==> src/rtl/fft8_frame_sched_pkg.sv <==
// ============================================================================
// Module : fft8_frame_sched_pkg
// Shared state encoding and the 3-bit bit-reversal helper for the 8-point
// FFT frame scheduler.
// Rev    : 1.0
// ============================================================================
`default_nettype none

package fft8_frame_sched_pkg;

  localparam logic [1:0] ST_LOAD    = 2'd0;
  localparam logic [1:0] ST_START   = 2'd1;
  localparam logic [1:0] ST_COMPUTE = 2'd2;
  localparam logic [1:0] ST_UNLOAD  = 2'd3;

  typedef enum logic [1:0] {
    S_LOAD    = ST_LOAD,
    S_START   = ST_START,
    S_COMPUTE = ST_COMPUTE,
    S_UNLOAD  = ST_UNLOAD
  } state_e;

  localparam int CNT_W = 3;

  // Decimation-in-time input ordering for an 8-point transform
  function automatic logic [CNT_W-1:0] bitrev3(input logic [CNT_W-1:0] v);
    return {v[0], v[1], v[2]};
  endfunction

endpackage

`default_nettype wire

==> src/rtl/fft8_frame_sched.sv <==
// ============================================================================
// Module : fft8_frame_sched
// Sequences one 8-point frame through an external register file and FFT core:
// bit-reversed load, start/compute with watchdog, natural-order unload.
// Rev    : 1.0
// ============================================================================
`default_nettype none

module fft8_frame_sched
  import fft8_frame_sched_pkg::*;
#(
  parameter int N       = 8,
  parameter int WIDTH   = 12,
  parameter int TIMEOUT = 32
) (
  input  logic                 clk,
  input  logic                 rst,
  input  logic                 in_valid,
  output logic                 in_ready,
  input  logic [2*WIDTH-1:0]   in_data,
  output logic                 rf_sel,
  output logic                 rf_we,
  output logic [2:0]           rf_waddr,
  output logic [2*WIDTH-1:0]   rf_wdata,
  output logic [2:0]           rf_raddr,
  input  logic [2*WIDTH-1:0]   rf_rdata,
  output logic                 fft_start,
  input  logic                 fft_done,
  output logic                 out_valid,
  input  logic                 out_ready,
  output logic [2*WIDTH-1:0]   out_data,
  output logic                 out_last,
  output logic                 err_timeout
);

  localparam int                WD_W     = $clog2(TIMEOUT) + 1;
  localparam logic [WD_W-1:0]   WD_LAST  = WD_W'(TIMEOUT - 1);
  localparam logic [CNT_W-1:0]  LAST_IDX = CNT_W'(N - 1);

  state_e            state_q;
  logic [CNT_W-1:0]  cnt_q;
  logic [WD_W-1:0]   wd_q;
  logic              err_q;

  always_ff @(posedge clk or posedge rst) begin
    if (rst) begin
      state_q <= S_LOAD;
      cnt_q   <= '0;
      wd_q    <= '0;
      err_q   <= 1'b0;
    end else begin
      case (state_q)
        S_LOAD: begin
          if (in_valid) begin
            cnt_q <= cnt_q + 3'd1;
            if (cnt_q == LAST_IDX) begin
              state_q <= S_START;
              cnt_q   <= '0;
            end
          end
        end
        S_START: begin
          state_q <= S_COMPUTE;
          wd_q    <= '0;
        end
        S_COMPUTE: begin
          // A completion arriving on the final watchdog cycle still wins
          if (fft_done) begin
            state_q <= S_UNLOAD;
            cnt_q   <= '0;
          end else if (wd_q == WD_LAST) begin
            err_q   <= 1'b1;
            state_q <= S_LOAD;
            cnt_q   <= '0;
          end else begin
            wd_q <= wd_q + 1'b1;
          end
        end
        S_UNLOAD: begin
          if (out_ready) begin
            cnt_q <= cnt_q + 3'd1;
            if (cnt_q == LAST_IDX) begin
              state_q <= S_LOAD;
              cnt_q   <= '0;
            end
          end
        end
        default: begin
          state_q <= S_LOAD;
          cnt_q   <= '0;
        end
      endcase
    end
  end

  always_comb begin
    in_ready  = 1'b0;
    rf_sel    = 1'b1;
    rf_we     = 1'b0;
    rf_waddr  = '0;
    rf_wdata  = '0;
    rf_raddr  = '0;
    fft_start = 1'b0;
    out_valid = 1'b0;
    out_last  = 1'b0;
    case (state_q)
      S_LOAD: begin
        in_ready = 1'b1;
        if (in_valid) begin
          rf_we    = 1'b1;
          rf_waddr = bitrev3(cnt_q);
          rf_wdata = in_data;
        end
      end
      S_START: begin
        fft_start = 1'b1;
        rf_sel    = 1'b0;
      end
      S_COMPUTE: begin
        rf_sel = 1'b0;
      end
      S_UNLOAD: begin
        rf_raddr  = cnt_q;
        out_valid = 1'b1;
        out_last  = (cnt_q == LAST_IDX);
      end
      default: begin
        rf_sel = 1'b1;
      end
    endcase
  end

  assign out_data    = rf_rdata;
  assign err_timeout = err_q;

endmodule

`default_nettype wire

==> config.mk <==
export PLATFORM = asap7
export DESIGN_NAME = fft8_frame_sched
export DESIGN_NICKNAME = d
export VERILOG_FILES = /design/src/rtl/fft8_frame_sched_pkg.sv /design/src/rtl/fft8_frame_sched.sv
export SDC_FILE = /design/constraint.sdc
export NUM_CORES = 1
export LEC_CHECK = 0
export ABC_AREA = 0
export BUFFER_PORTS_ARGS = -buffer_cell BUFx3_ASAP7_75t_R
export CAP_MARGIN = 30
export CORE_AREA = 0.5 0.5 7 7.2
export CORNER = BC
export CTS_CLUSTER_DIAMETER = 8
export DETAILED_ROUTE_END_ITERATION = 6
export DIE_AREA = 0 0 7.5 7.7
export HOLD_SLACK_MARGIN = 10.0
export PLACE_DENSITY_LB_ADDON = 0.08
export SYNTH_ARGS = -nofsm -noshare
export SYNTH_HDL_FRONTEND = slang
export SYNTH_SLANG_ARGS = --single-unit
==> constraint.sdc <==
# times in ps, capacitances in fF
create_clock -name clk -period 238 [get_ports clk]
set_input_delay 47.6 -clock clk [delete_from_list [all_inputs] [get_ports clk]]
set_output_delay 47.6 -clock clk [all_outputs]
set_load 3 [all_outputs]
# Word-level counts from Yosys, hierarchy flattened
# Index checks and enable logic that the tools add are counted.
[word_totals]
out_inout_bits = 61
word_cells = 55
register_bits = 12
[classes]
reduce_logical = 8
n_addsub = 2
n_eq_ne = 12
muxes = 28
n_bitwise = 1
[ops]
columns = ["operator", "n"]
rows = [
  ["$mux W24", 2],
  ["$mux W3", 8],
  ["$mux W2", 6],
  ["$mux W6", 2],
  ["$ne A2 B2 Y1 const B", 6],
  ["$pmux W6 S2", 1],
  ["$pmux W3 S3", 1],
  ["$pmux W2 S4", 1],
  ["$mux W1", 7],
  ["$add A6 B1 Y6 const B", 1],
  ["$eq A6 B5 Y1 const B", 1],
  ["$reduce_and A3 Y1", 2],
  ["$reduce_and A5 Y1", 1],
  ["$eq A2 B2 Y1 const B", 2],
  ["$reduce_and A4 Y1", 1],
  ["$add A3 B1 Y3 const B", 1],
  ["$eq A3 B3 Y1 const B", 1],
  ["$ne A3 B3 Y1 const B", 1],
  ["$reduce_bool A3 Y1", 1],
  ["$eq A2 B1 Y1 const B", 1],
  ["$logic_not A2 Y1", 1],
  ["$reduce_bool A2 Y1", 1],
  ["$reduce_or A2 Y1", 1],
  ["$not A1 Y1", 1],
]

# Longest topological paths before layout
# Gate-level depths: netlist of the first run.
[depth]
word_depth = 4
ltp_mapped = 8
mapped_depth_nobuf = 5

# Worst setup path before layout of the first run
# No wires, ideal clock.
[synth_timing]
kind = "register to register"
start = "reg wd_q[0]"
end = "reg cnt_q[1]"
t_required_ps = 223.4
stages_incl_launch_ff = 7
slack_ps = 46.8
setup_time_ps = 14.6
t_arrival_ps = 176.6
path_cell_list = "DFFASRHQNx1 -> OR5x1 -> NOR2x1 -> OA211x2 -> BUFx6f -> AND4x1 -> AO21x2"
[synth_between]
elab_chain_len = 3
[synth_lines]
columns = ["item", "line_no", "source"]
rows = [
  ["start, declared", "fft8_frame_sched.sv:42", "logic [WD_W-1:0] wd_q;"],
  ["start signal, assigned", "fft8_frame_sched.sv:76", "wd_q <= wd_q + 1'b1;"],
  ["$eq A6 B5 Y1", "fft8_frame_sched.sv:71", "end else if (wd_q == WD_LAST) begin"],
  ["$ne A3 B3 Y1 (no source line)", "-", ""],
  ["$reduce_and A4 Y1 (no source line)", "-", ""],
  ["end signal, assigned", "fft8_frame_sched.sv:55", "cnt_q <= cnt_q + 3'd1;"],
  ["end signal, assigned", "fft8_frame_sched.sv:81", "cnt_q <= cnt_q + 3'd1;"],
  ["end, declared", "fft8_frame_sched.sv:41", "logic [CNT_W-1:0] cnt_q;"],
]
# No other way between the ends.
# A chain may end at the register's enable or synchronous reset.

# Worst setup path in the final report of the first run
[layout_timing]
start = "reg state_q[0]"
end = "out rf_waddr[2]"
[layout_between]
elab_chain_len = 2
[layout_lines]
columns = ["item", "line_no", "source"]
rows = [
  ["start, declared", "fft8_frame_sched.sv:40", "state_e state_q;"],
  ["start signal, assigned", "fft8_frame_sched.sv:47", "state_q <= S_LOAD;"],
  ["start signal, assigned", "fft8_frame_sched.sv:57", "state_q <= S_START;"],
  ["start signal, assigned", "fft8_frame_sched.sv:63", "state_q <= S_COMPUTE;"],
  ["$logic_not A2 Y1", "fft8_frame_sched.sv:106", "case (state_q)"],
  ["$mux W3", "fft8_frame_sched.sv:106", ""],
  ["end, declared", "fft8_frame_sched.sv:23", "output logic [2:0] rf_waddr,"],
]
# No other way between the ends.

==> results of run 1 <==
power by group through the flow:
stage / Clock [mW] / Sequential, mW / Combinational, mW
after floorplan: 0 / 0.135 / 0.364
after global placement: 0 / 0.159 / 0.389
after detailed placement: 0 / 0.161 / 0.392
after CTS: 0.0414 / 0.159 / 0.393
after global routing: 0.0431 / 0.155 / 0.443
final: 0.0398 / 0.152 / 0.427
layout make-up:
| cell class | instances | area, sq um |
|---|---|---|
| fill | 230 | 20.2 |
| multi-input combinational | 81 | 7.83 |
| timing repair buffer | 72 | 6.30 |
| sequential | 12 | 4.55 |
| tap | 48 | 1.40 |
| inverter | 14 | 0.656 |
| tie | 12 | 0.525 |
| clock buffer | 3 | 0.219 |
synth_stat cells (all sizes together):
cell	number	area [sq um]
NAND2	4	0.350
OR4	2	0.204
AO221	1	0.146
AO21	7	0.642
XNOR2	2	0.321
OA211	1	0.117
AND4	2	0.204
TIEHI	1	0.0437
AND3	1	0.0875
AOI21	2	0.233
DFFASRHQN	12	4.55
NOR2	5	0.437
OR2	4	0.350
BUF	32	2.57
OA21	5	0.510
INV	14	0.656
AND2	30	2.62
OR3	5	0.437
OR5	1	0.117
OAI21	9	1.05
through the flow:
| stage | setup WS (ps) | total power, mW | hold WS [ps] |
|---|---|---|---|
| floorplan | 46.8 | 0.499 | 35.8 |
| global placement | 38.8 | 0.548 | 37.4 |
| detailed placement | 35.3 | 0.553 | 38.4 |
| CTS | 0.733 | 0.594 | 31.5 |
| global route | 8.69 | 0.641 | 31.2 |
| finish | 15.5 | 0.618 | 31.3 |
logic make-up after synthesis:
logic type                synth area share [%]
AOI/OAI and AO/OA                         17.2
DFF                                       29.1
other                                    0.280
buffers and inverters                     20.6
xor gates and xnor gates                  2.05
and+or+nand+nor                           30.8
per-layer routing:
layer  global-route usage, %  share of wire (%)
M2                      14.0                 33
M3                      14.1                 40
M4                      4.46                 15
M7                         0                  0
M6                     0.373               0.28
M5                      4.90                 11
final timing paths:
| check | end | cells past startpoint |
|---|---|---|
| worst max-delay path | rf_waddr[2] | 4 |
| worst min-delay path | cnt_q[0] | 2 |
| worst max register to register | cnt_q[2] | 6 |
| worst min register to register | err_timeout | 1 |
| max in group asynchronous | state_q[1] | 2 |
| min in group clk | state_q[1] | 2 |
cells in the final DEF, fill, tap and decap left out, drive strengths merged, types with 4 or more instances in the layout:
cell type	count
NOR2	5
OAI21	9
OR2	4
TIEHI	12
DFFASRHQN	12
AO21	7
NAND2	4
OA21	5
INV	14
AND2	30
OR3	5
BUF	75
flip-flops by register name, summed over array words and instances (netlist names):
register     count
err_timeout      1
wd_q             6
cnt_q            3
state_q          2
==> reports/metrics.sh, run 1 <==
WORSTPATHMAXFANOUT=28
SYN_INST=140
TRITONCTS='built'
TIMING.CRITICAL_PATH.MODE_CELL='BUFx3_ASAP7_75t_R'
DRT_ITER0_DRC=21
COUNT_OF_CLOCK_TREE_SINKS=12
RSZ_0062_RAISED_AFTER_GLOBAL_ROUTING='false'
DETAIL_ROUTE.VIAS_PER_CELL=5.45
CTS.ROOT.BUFFER_CELL='BUFx2_ASAP7_75t_R'
MAXCAPVIOLATIONS=0
GRT_USAGE_PCT=7.62
ANTENNA_VIOLATING_NETS_POST_ROUTE=0
DETAIL_ROUTE.DRC_VIOLATIONS=0
INTPOWER_mW=0.344
NUMBER_OF_BUFFER_AND_INVERTER_STAGES_ON_THE_CRITICAL_PATH=2
CTS_HOLD_BUF=0
DIE_HEIGHT_MICRONS=7.70
PATH_CLK_SLEW_PS=15
DR_WL_M3_MICRONS=146
VIA_COUNT_OF_THE_FIRST_GLOBAL_ROUTING_PASS=1227
CTS-RESIZED-GATES=0
FP-ROW-COUNT=24
DESIGN.CORE.AREA_SQ_UM=41.6
POWER.SHARE.SEQUENTIAL_PCT=24.6
NUMPLACEDINSTANCES=233
PLACE_HPWL_MICRONS=305
POWER.DENSITY_nW_PER_UM2=28800
M4_LENGTH_MICRONS=54
CRIT_START='state_q[0]'
DETAIL_ROUTE.WIRELENGTH.M2_MICRONS=119
INITIAL_UTILIZATION_PCT=37.6
INSERTION_DELAY_PS=30
CRITICAL_PATH_ARRIVAL_PS=175
POWER_LEAKAGE_nW=13.5
CRIT_CHAIN='AND3x1, BUFx3, AND2x2, BUFx3'
CPLARGESTDELAYFAMILY='flip-flops'
DIEAREA_SQ_UM=57.8
MIN-DELAY-PATH-CLASS='in -> async'
PIN_COUNT_OF_THE_BIGGEST_NET_ENTERING_GLOBAL_ROUTING=29
MAX_SLEW_MARGIN_PCT=77.2
TRANSITION_TIME_OF_THE_TIGHTEST_SLEW_CHECK_PIN_PS=73.0
SWITCHING_POWER_mW=0.274
SYNTH_AREA_SQ_UM=15.6
YOSYS_WARNINGS=1
CRITPATHMAXSTAGEDELAY_PS=56
ROUTE.DETAILED.WL_PER_INST_MICRONS=1.49
PLACED_AREA_SQ_UM=20.7
FMAX_MHz=4490
SEQ_AREA_FRAC_SYNTH_PCT=29.1
FINAL-MAX-SLEW-VIOLATION-COUNT=0
REPORT.FINAL.HOLD_VIOL_COUNT=0
YS_SEQ_ELEMENTS=12
COUNT_OF_INSERTED_ANTENNA_DIODE_CELLS=0
CTS_POST_SETUP_BUFFERS_INSERTED=0
END_KIND='output port'
WIDTH_OF_THE_DIE_MICRONS=7.50
CLOCK-SKEW-FINAL_PS=1.91
GLOBAL_ROUTE_WIRE_LENGTH_BEFORE_REPAIR_MICRONS=555
CLOCKBUFFERDEPTH=2
SETUP.WORST_PATH.CLASS='reg -> out'
REPORT.FINAL.SETUP_VIOL=0
NUMPORTBUFFERS=65
GP_CONGESTION=0.547
LAYOUT.CELL_AREA.NON_FILLER_SQ_UM=21.5
RRSETUPSLACK_PS=31
CRIT_PATH_TOP_DELAY_CELL='DFFASRHQNx1_ASAP7_75t_R'
FINISH.UTILIZATION_PCT=51.6
CTS_MAX_LEVEL=1
COMBINATIONALPOWERSHARE_PCT=69.0
AREAGROWTHSYNTHTOFINISH_PCT=37.3
CRITICAL_PATH_REQUIRED_PS=190
POWER_FRAC_CLOCK_PCT=6.4
WORST_IR_DROP_VDD_V=0.00577
FIN_NETS=249
TNS_PS=0
SYNTH_AREA_PER_CELL_SQ_UM=0.112
TOTAL_CTS_BUFFERS=3
FINALCRITICALPERIOD_PS=222
FIN_CRIT_SH_PCT=93.5
GLOBAL_ROUTE.OVERFLOW_TOTAL=0
ROUTED_WL_MICRONS=361
SYNTH_CELL_TYPES=24
LAYOUTNONFILLERINSTCOUNT=242
P_SW_SHARE_PCT=44.3
DRIVE_ABOVE_1_SHARE_PCT=61.9
IOS=114
WORST_R2R_SRC='state_q[0]'
FIRST_PASS_ITERS=2
VIAS=1320
OUTCOME='finished, final reports clean'
CRITICAL_PATH_START_TYPE='register'
Power figures use the tool's default switching activity.
==> run 2: changes to the inputs <==
Settings changed: CORE_AREA 0.5 0.5 7 7.2 to 0.5 0.5 6.8 7, DIE_AREA 0 0 7.5 7.7 to 0 0 7.3 7.5, REMOVE_ABC_BUFFERS from default to 1.
Clock period 238 ps to 270 ps, I/O delays scaled along.
==> reports/metrics.sh, run 2 (synthesis gave the netlist of run 1 again) <==
END_KIND='output port'  # unchanged
AREAGROWTHSYNTHTOFINISH_PCT=34.7  # was 37.3%
DETAIL_ROUTE.VIAS_PER_CELL=5.53  # was 5.45
ROUTED_WL_MICRONS=405  # was 361 microns
TOTAL_CTS_BUFFERS=3  # unchanged
MAX_SLEW_MARGIN_PCT=76.8  # was 77.2%
MIN-DELAY-PATH-CLASS='reg -> reg'  # was in -> async
DESIGN.CORE.AREA_SQ_UM=38.6  # was 41.6 sq um
CLOCK-SKEW-FINAL_PS=2.18  # was 1.91 ps
WORST_R2R_SRC='wd_q[0]'  # was state_q[0]
GLOBAL_ROUTE.OVERFLOW_TOTAL=0  # unchanged
MOSTFREQUENTLAYOUTCELLS='68 x BUFx3_ASAP7_75t_R, 30 x AND2x2_ASAP7_75t_R, 13 x INVx1_ASAP7_75t_R, 12 x DFFASRHQNx1_ASAP7_75t_R, 12 x TIEHIx1_ASAP7_75t_R'  # was 72 x BUFx3_ASAP7_75t_R, 30 x AND2x2_ASAP7_75t_R, 13 x INVx1_ASAP7_75t_R, 12 x DFFASRHQNx1_ASAP7_75t_R, 12 x TIEHIx1_ASAP7_75t_R
TRITONCTS='built'  # unchanged
TIMING.CRITICAL_PATH.MODE_CELL='BUFx3_ASAP7_75t_R'  # unchanged
CRITICAL_PATH_START_TYPE='register'  # unchanged
FIN_NETS=245  # was 249
WORST_R2R_ENDPOINT='cnt_q[1]'  # was cnt_q[2]
CTS_MAX_LEVEL=1  # unchanged
MIN_PATH_CELLS=1
GLOBAL_ROUTE_WIRE_LENGTH_BEFORE_REPAIR_MICRONS=628  # was 555 microns
TNS_PS=0  # unchanged
POWER.DENSITY_nW_PER_UM2=24900  # was 28800 nW/um^2
TOTALPOWERFINAL_mW=0.526  # was 0.618 mW
CTS_POST_SETUP_BUFFERS_INSERTED=0  # unchanged
DETAIL_ROUTE.WIRELENGTH.M2_MICRONS=124  # was 119 microns
LARGEST_REGISTER_FFS=6  # unchanged
CTS.ROOT.BUFFER_CELL='BUFx2_ASAP7_75t_R'  # unchanged
FINISH.UTILIZATION_PCT=54.6  # was 51.6%
VIA_COUNT_OF_THE_FIRST_GLOBAL_ROUTING_PASS=1323  # was 1227
FIRST_PASS_ITERS=2  # unchanged
CRITICAL_PATH_ARRIVAL_PS=181  # was 175 ps
POWER_FRAC_CLOCK_PCT=6.7  # was 6.4%
CRIT_CHAIN='AND3x1, BUFx3, AND2x2, BUFx3'  # unchanged
VIAS=1304  # was 1320
REPORT.FINAL.SETUP_VIOL=0  # unchanged
RRSETUPSLACK_PS=73  # was 31 ps
DRT_ITER0_DRC=18  # was 21
INSERTION_DELAY_PS=30  # about the same
DIE_HEIGHT_MICRONS=7.50  # was 7.70 microns
ROUTE.DETAILED.WL_PER_INST_MICRONS=1.72  # was 1.49 microns
ANTENNA_VIOLATING_NETS_POST_ROUTE=0  # unchanged
DIEAREA_SQ_UM=54.8  # was 57.8 sq um
CLOCKBUFFERDEPTH=2  # unchanged
DRIVE_ABOVE_1_SHARE_PCT=61.1  # was 61.9%
PLACE_HPWL_MICRONS=355  # was 305 microns
DR_WL_M3_MICRONS=135  # was 146 microns
REPORT.FINAL.HOLD_VIOL_COUNT=0  # unchanged
POWER_LEAKAGE_nW=13.2  # was 13.5 nW
CRIT_PATH_TOP_DELAY_CELL='DFFASRHQNx1_ASAP7_75t_R'  # unchanged
CPLARGESTDELAYFAMILY='simple AND/OR/NAND/NOR gates'  # was flip-flops
P_SW_SHARE_PCT=44.8  # was 44.3%
LAYOUT.CELLS.MOST_COMMON='BUFx3_ASAP7_75t_R'  # unchanged
M4_LENGTH_MICRONS=81  # was 54 microns
WORST_R2R_PATH_DEPTH=5  # was 6
CRIT_START='state_q[1]'  # was state_q[0]
WORST_IR_DROP_VDD_V=0.00537  # was 0.00577 V
OUTCOME='finished, final reports clean'  # unchanged
INITIAL_UTILIZATION_PCT=40.6  # was 37.6%
CTS_HOLD_BUF=0  # unchanged
FMAX_MHz=4260
FINAL-MAX-SLEW-VIOLATION-COUNT=0  # unchanged
DETAIL_ROUTE.DRC_VIOLATIONS=0  # unchanged
COMBINATIONALPOWERSHARE_PCT=69.1  # was 69.0%
FINALCRITICALPERIOD_PS=235
NUMPORTBUFFERS=65  # unchanged
CTS-RESIZED-GATES=0  # unchanged
CRITPATHMAXSTAGEDELAY_PS=45  # was 56 ps
HP-START='err_timeout'
COUNT_OF_INSERTED_ANTENNA_DIODE_CELLS=0  # unchanged
PATH_CLK_SLEW_PS=16  # was 15 ps
WIDTH_OF_THE_DIE_MICRONS=7.30  # was 7.50 microns
PIN_COUNT_OF_THE_BIGGEST_NET_ENTERING_GLOBAL_ROUTING=19  # was 29
INTPOWER_mW=0.290  # was 0.344 mW
HOLDPATHEND='err_timeout'
COUNT_OF_CLOCK_TREE_SINKS=12  # unchanged
NUMBER_OF_BUFFER_AND_INVERTER_STAGES_ON_THE_CRITICAL_PATH=2  # unchanged
CRITICAL_PATH_REQUIRED_PS=216  # was 190 ps
REGMOSTFLOPS='wd_q'  # unchanged
TRANSITION_TIME_OF_THE_TIGHTEST_SLEW_CHECK_PIN_PS=74.3  # was 73.0 ps
FIN_CRIT_SH_PCT=87.0
MAXCAPVIOLATIONS=0  # unchanged
POWER.SHARE.SEQUENTIAL_PCT=24.2  # was 24.6%
GRT_USAGE_PCT=9.40  # was 7.62%
SWITCHING_POWER_mW=0.235  # was 0.274 mW
LARGESTREGISTERS='wd_q: 6 flops, cnt_q: 3 flops, state_q: 2 flops'  # unchanged
GP_CONGESTION=0.571  # was 0.547
WORSTPATHMAXFANOUT=18  # was 28
IOS=114  # unchanged
RSZ_0062_RAISED_AFTER_GLOBAL_ROUTING='false'  # unchanged
SETUP.WORST_PATH.CLASS='reg -> out'  # unchanged
FP-ROW-COUNT=23  # was 24
## run 2: cell count changes in the layout (fill, tap and decap cells not counted), sizes merged
cell	previous run	this run
BUF	75	71
## run 2: worst max path at each step
stage,to,slack (ps),depth (start not counted)
3_5_place_dp,rf_wdata[23],48,5
2_1_floorplan,rf_waddr[0],50,2
6_report,rf_wdata[4],35,4
5_1_grt,rf_wdata[18],29,4
3_3_place_gp,rf_wdata[13],50,5
4_1_cts,rf_wdata[23],35,4
## run 2: layer usage
layer | vias to the layer above | part of all wire [%] | track usage, %
M7 | - | 0 | 0
M1 | 506 | - | -
M2 | 629 | 31 | 16.8
M5 | 24 | 11 | 5.51
M6 | 0 | 4.2 | 4.48
M4 | 52 | 20 | 10.2
M3 | 93 | 33 | 13.1
## run 2: stage by stage
step	setup slack (ps)	instance area [sq um]	instances	hold WS (ps)
3_3_place_gp	49.6	20.8	233	37.7
5_1_grt	29.0	21.1	236	38.0
4_1_cts	35.4	21.1	236	37.5
6_report	35.1	21.1	236	36.9
2_1_floorplan	49.6	13.6	119	35.9
3_5_place_dp	48.0	20.8	233	37.4
## run 2: layout make-up
type,instances,area [sq um]
inverter,14,0.656
timing repair buffer,68,5.95
multi-input combinational,81,7.83
clock buffer,3,0.219
tie,12,0.525
fill,240,17.5
sequential,12,4.55
tap,46,1.34
## run 2: worst reg2reg max path: stages, from the launching register on
cell and delay, ps:
DFFASRHQNx1_ASAP7_75t_R 58, OR5x1_ASAP7_75t_R 42, NOR2x1_ASAP7_75t_R 16, OA211x2_ASAP7_75t_R 31, AND4x1_ASAP7_75t_R 24, AO21x2_ASAP7_75t_R 13
## run 2: power by group through the flow
stage | Clock (mW) | Combinational [mW] | Sequential [mW]
2_1_floorplan | 0 | 0.256 | 0.137
3_3_place_gp | 0 | 0.362 | 0.129
3_5_place_dp | 0 | 0.363 | 0.129
4_1_cts | 0.0360 | 0.365 | 0.127
5_1_grt | 0.0378 | 0.380 | 0.129
6_report | 0.0354 | 0.363 | 0.127
==> run 3: changes to the inputs <==
Settings changed: ABC_AREA 0 to 1, CELL_PAD_IN_SITES_DETAIL_PLACEMENT from default to 1, CELL_PAD_IN_SITES_GLOBAL_PLACEMENT from default to 2, CORE_AREA 0.5 0.5 6.8 7 to 0.5 0.5 9.7 9.9, DIE_AREA 0 0 7.3 7.5 to 0 0 10.2 10.4.
==> reports/metrics.sh, run 3 <==
VIA_COUNT_OF_THE_FIRST_GLOBAL_ROUTING_PASS=1604  # was 1323
GLOBAL_ROUTE.OVERFLOW_TOTAL=0  # unchanged
SYNTH.AREA.TOP_CELLS='DFFASRHQNx1_ASAP7_75t_R 23%, AND2x2_ASAP7_75t_R 15%, NAND2x1_ASAP7_75t_R 12%, BUFx2_ASAP7_75t_R 9.3%, NAND3x1_ASAP7_75t_R 8.2%'  # was DFFASRHQNx1_ASAP7_75t_R 29%, AND2x2_ASAP7_75t_R 17%, BUFx2_ASAP7_75t_R 13%, OAI21x1_ASAP7_75t_R 6.7%, INVx1_ASAP7_75t_R 3.6%
WIDTH_OF_THE_DIE_MICRONS=10.2  # was 7.30 microns
DESIGN.CORE.AREA_SQ_UM=83.8  # was 38.6 sq um
CTS-RESIZED-GATES=0  # unchanged
POWER_LEAKAGE_nW=16.2  # was 13.2 nW
ASYNCSETRESETFLOPFRACSYNTH_PCT=100  # unchanged
AREAGROWTHSYNTHTOFINISH_PCT=32.6  # was 34.7%
ROUTED_WL_MICRONS=521  # was 405 microns
YS_SEQ_ELEMENTS=12  # unchanged
LAYOUT.CELLS.MOST_COMMON='BUFx3_ASAP7_75t_R'  # unchanged
END_KIND='output port'  # unchanged
DETAIL_ROUTE.WIRELENGTH.M2_MICRONS=171  # was 124 microns
FIN_NETS=281  # was 245
GRT_USAGE_PCT=5.97  # was 9.40%
ANTENNA_VIOLATING_NETS_POST_ROUTE=0  # unchanged
SYNTHMOSTINSTANTIATEDCELL='AND2x2_ASAP7_75t_R'  # unchanged
MAX_SLEW_MARGIN_PCT=66.7  # was 76.8%
CRIT_PATH_TOP_DELAY_CELL='DFFASRHQNx1_ASAP7_75t_R'  # unchanged
SYNTH_CELL_TYPES=24  # unchanged
SYNTH_TOP_CELL_AREA_SHARE_PCT=23.2  # was 29.1%
DR_WL_M3_MICRONS=223  # was 135 microns
FP-ROW-COUNT=34  # was 23
SYNTH_AREA_PER_CELL_SQ_UM=0.114  # was 0.112 sq um
GP_CONGESTION=0.519  # was 0.571
CTS_MAX_LEVEL=1  # unchanged
INSERTION_DELAY_PS=31  # was 30 ps
MOSTFREQUENTLAYOUTCELLS='68 x BUFx3_ASAP7_75t_R, 33 x AND2x2_ASAP7_75t_R, 27 x NAND2x1_ASAP7_75t_R, 16 x INVx1_ASAP7_75t_R'  # was 68 x BUFx3_ASAP7_75t_R, 30 x AND2x2_ASAP7_75t_R, 13 x INVx1_ASAP7_75t_R, 12 x DFFASRHQNx1_ASAP7_75t_R, 12 x TIEHIx1_ASAP7_75t_R
PLACED_AREA_SQ_UM=25.6  # was 20.8 sq um
REGMOSTFLOPS='wd_q'  # unchanged
FMAX_MHz=4220  # was 4260 MHz
INITIAL_UTILIZATION_PCT=23.4  # was 40.6%
CLOCKBUFFERDEPTH=2  # unchanged
LARGEST_REGISTER_FFS=6  # unchanged
MIN-DELAY-PATH-CLASS='in -> reg'  # was reg -> reg
IOS=114  # unchanged
DRIVE_ABOVE_1_SHARE_PCT=52.4  # was 61.1%
YS.FLOP_TYPE='DFFASRHQNx1_ASAP7_75t_R'  # unchanged
FIN_CRIT_SH_PCT=87.8  # was 87.0%
RSZ_0062_RAISED_AFTER_GLOBAL_ROUTING='false'  # unchanged
SYN_INST=173  # was 140
COUNT_OF_INSERTED_ANTENNA_DIODE_CELLS=0  # unchanged
POWER.DENSITY_nW_PER_UM2=25200  # was 24900 nW/um^2
DETAIL_ROUTE.VIAS_PER_CELL=5.15  # was 5.53
COUNT_OF_CLOCK_TREE_SINKS=12  # unchanged
FINISH.UTILIZATION_PCT=31.1  # was 54.6%
SYNTH_TOP_CELLS_BY_COUNT='33 x AND2x2_ASAP7_75t_R, 27 x NAND2x1_ASAP7_75t_R, 25 x BUFx2_ASAP7_75t_R, 16 x INVx1_ASAP7_75t_R, 12 x DFFASRHQNx1_ASAP7_75t_R'  # was 30 x AND2x2_ASAP7_75t_R, 28 x BUFx2_ASAP7_75t_R, 13 x INVx1_ASAP7_75t_R, 12 x DFFASRHQNx1_ASAP7_75t_R, 9 x OAI21x1_ASAP7_75t_R
TRANSITION_TIME_OF_THE_TIGHTEST_SLEW_CHECK_PIN_PS=107  # was 74.3 ps
REPORT.FINAL.HOLD_VIOL_COUNT=0  # unchanged
RRSETUPSLACK_PS=49  # was 73 ps
CLOCK-SKEW-FINAL_PS=2.78  # was 2.18 ps
DRT_ITER0_DRC=40  # was 18
CTS.ROOT.BUFFER_CELL='BUFx2_ASAP7_75t_R'  # unchanged
WORST_IR_DROP_VDD_V=0.00496  # was 0.00537 V
PATH_CLK_SLEW_PS=19  # was 16 ps
OUTCOME='finished, final reports clean'  # unchanged
TOTAL_CTS_BUFFERS=3  # unchanged
SYNTH.LARGEST_AREA_CELL='DFFASRHQNx1_ASAP7_75t_R'  # unchanged
LAYOUT.CELL_AREA.NON_FILLER_SQ_UM=26.0  # was 21.1 sq um
PLACE_HPWL_MICRONS=449  # was 355 microns
REPORT.FINAL.SETUP_VIOL=0  # unchanged
LARGESTREGISTERS='wd_q: 6 flops, cnt_q: 3 flops, state_q: 2 flops'  # unchanged
WORSTPATHMAXFANOUT=28  # was 18
FINALCRITICALPERIOD_PS=237  # was 235 ps
MAXCAPVIOLATIONS=0  # unchanged
VIAS=1520  # was 1304
PLACE_WS_PS=34.3  # was 48.0 ps
TRITONCTS='built'  # unchanged
SYNTH_AREA_SQ_UM=19.6  # was 15.6 sq um
PIN_COUNT_OF_THE_BIGGEST_NET_ENTERING_GLOBAL_ROUTING=29  # was 19
LAYOUTNONFILLERINSTCOUNT=295  # was 236
CRITICAL_PATH_REQUIRED_PS=216  # about the same
DIEAREA_SQ_UM=106  # was 54.8 sq um
FINAL-MAX-SLEW-VIOLATION-COUNT=0  # unchanged
SEQ_AREA_FRAC_SYNTH_PCT=23.2  # was 29.1%
NUMPLACEDINSTANCES=291  # was 233
CTS_POST_SETUP_BUFFERS_INSERTED=0  # unchanged
ROUTE.DETAILED.WL_PER_INST_MICRONS=1.77  # was 1.72 microns
CRITPATHMAXSTAGEDELAY_PS=46  # was 45 ps
CTS_HOLD_BUF=0  # unchanged
YOSYS_WARNINGS=1  # unchanged
CRITICAL_PATH_START_TYPE='register'  # unchanged
CRITICAL_PATH_ARRIVAL_PS=183  # was 181 ps
FIRST_PASS_ITERS=2  # unchanged
WORST_SLACK_PS=32.8  # was 35.1 ps
SETUP.WORST_PATH.CLASS='reg -> out'  # unchanged
GLOBAL_ROUTE_WIRE_LENGTH_BEFORE_REPAIR_MICRONS=783  # was 628 microns
NUMPORTBUFFERS=65  # unchanged
DIE_HEIGHT_MICRONS=10.4  # was 7.50 microns
M4_LENGTH_MICRONS=63  # was 81 microns
DETAIL_ROUTE.DRC_VIOLATIONS=0  # unchanged
TNS_PS=0  # unchanged
CRIT_CHAIN='NAND2x1, NOR2x2, AND2x2, BUFx3'  # was AND3x1, BUFx3, AND2x2, BUFx3
-- run 3: metal layers --
layer / part of all wire, % / track usage, %
M7: 0 / 0
M5: 8.8 / 2.62
M2: 33 / 11.9
M6: 3.1 / 2.34
M3: 43 / 10.6
M4: 12 / 3.23
-- run 3: path summary, 6_finish.rpt --
path,to,from,cells after the start
max in group asynchronous,cnt_q[0],rst,2
worst max register to register,wd_q[3],wd_q[0],6
worst max-delay path,rf_wdata[3],state_q[1],4
worst min register to register,err_timeout,err_timeout,2
worst min-delay path,state_q[1],fft_done,3
min in group asynchronous,wd_q[3],rst,2
-- run 3: cell type report --
type,instances,area [sq um]
clock buffer,4,0.394
timing repair buffer,68,5.95
sequential,12,4.55
multi-input combinational,111,11.6
inverter,20,1.02
tie,12,0.525
tap,68,1.98
fill,523,57.7
-- run 3: per-stage QoR --
stage	hold WS [ps]	total power, mW
after floorplan	52.0	0.485
after global placement	46.2	0.604
after detailed placement	46.7	0.608
after CTS	35.3	0.664
after global routing	35.0	0.685
final	35.9	0.655
-- run 3: logic make-up (layout without fill, tap and decap cells) --
kind of cell / after synthesis / after routing / share of synthesized area (%)
flip-flops: 12 / 12 / 23.2
AND/OR/NAND/NOR: 94 / 94 / 48.8
AO/OA/AOI/OAI: 15 / 15 / 8.39
XOR/XNOR: 2 / 2 / 1.63
buffers and inverters: 49 / 92 / 17.7
other: 1 / 12 / 0.223
-- run 3: power breakdown --
group / leakage, nW / switching (mW) / total (mW) / internal (mW)
clock: 0.283 / 0.0239 / 0.0554 / 0.0315
sequential: 1.28 / 0.0243 / 0.108 / 0.0841
combinational: 14.6 / 0.288 / 0.491 / 0.203
-- run 3: critical path, delay by kind of cell, from the launching register on --
kind / cells / cell delay (ps)
buffers and inverters: 1 / 15
DFF: 1 / 46
and+or+nand+nor: 3 / 85
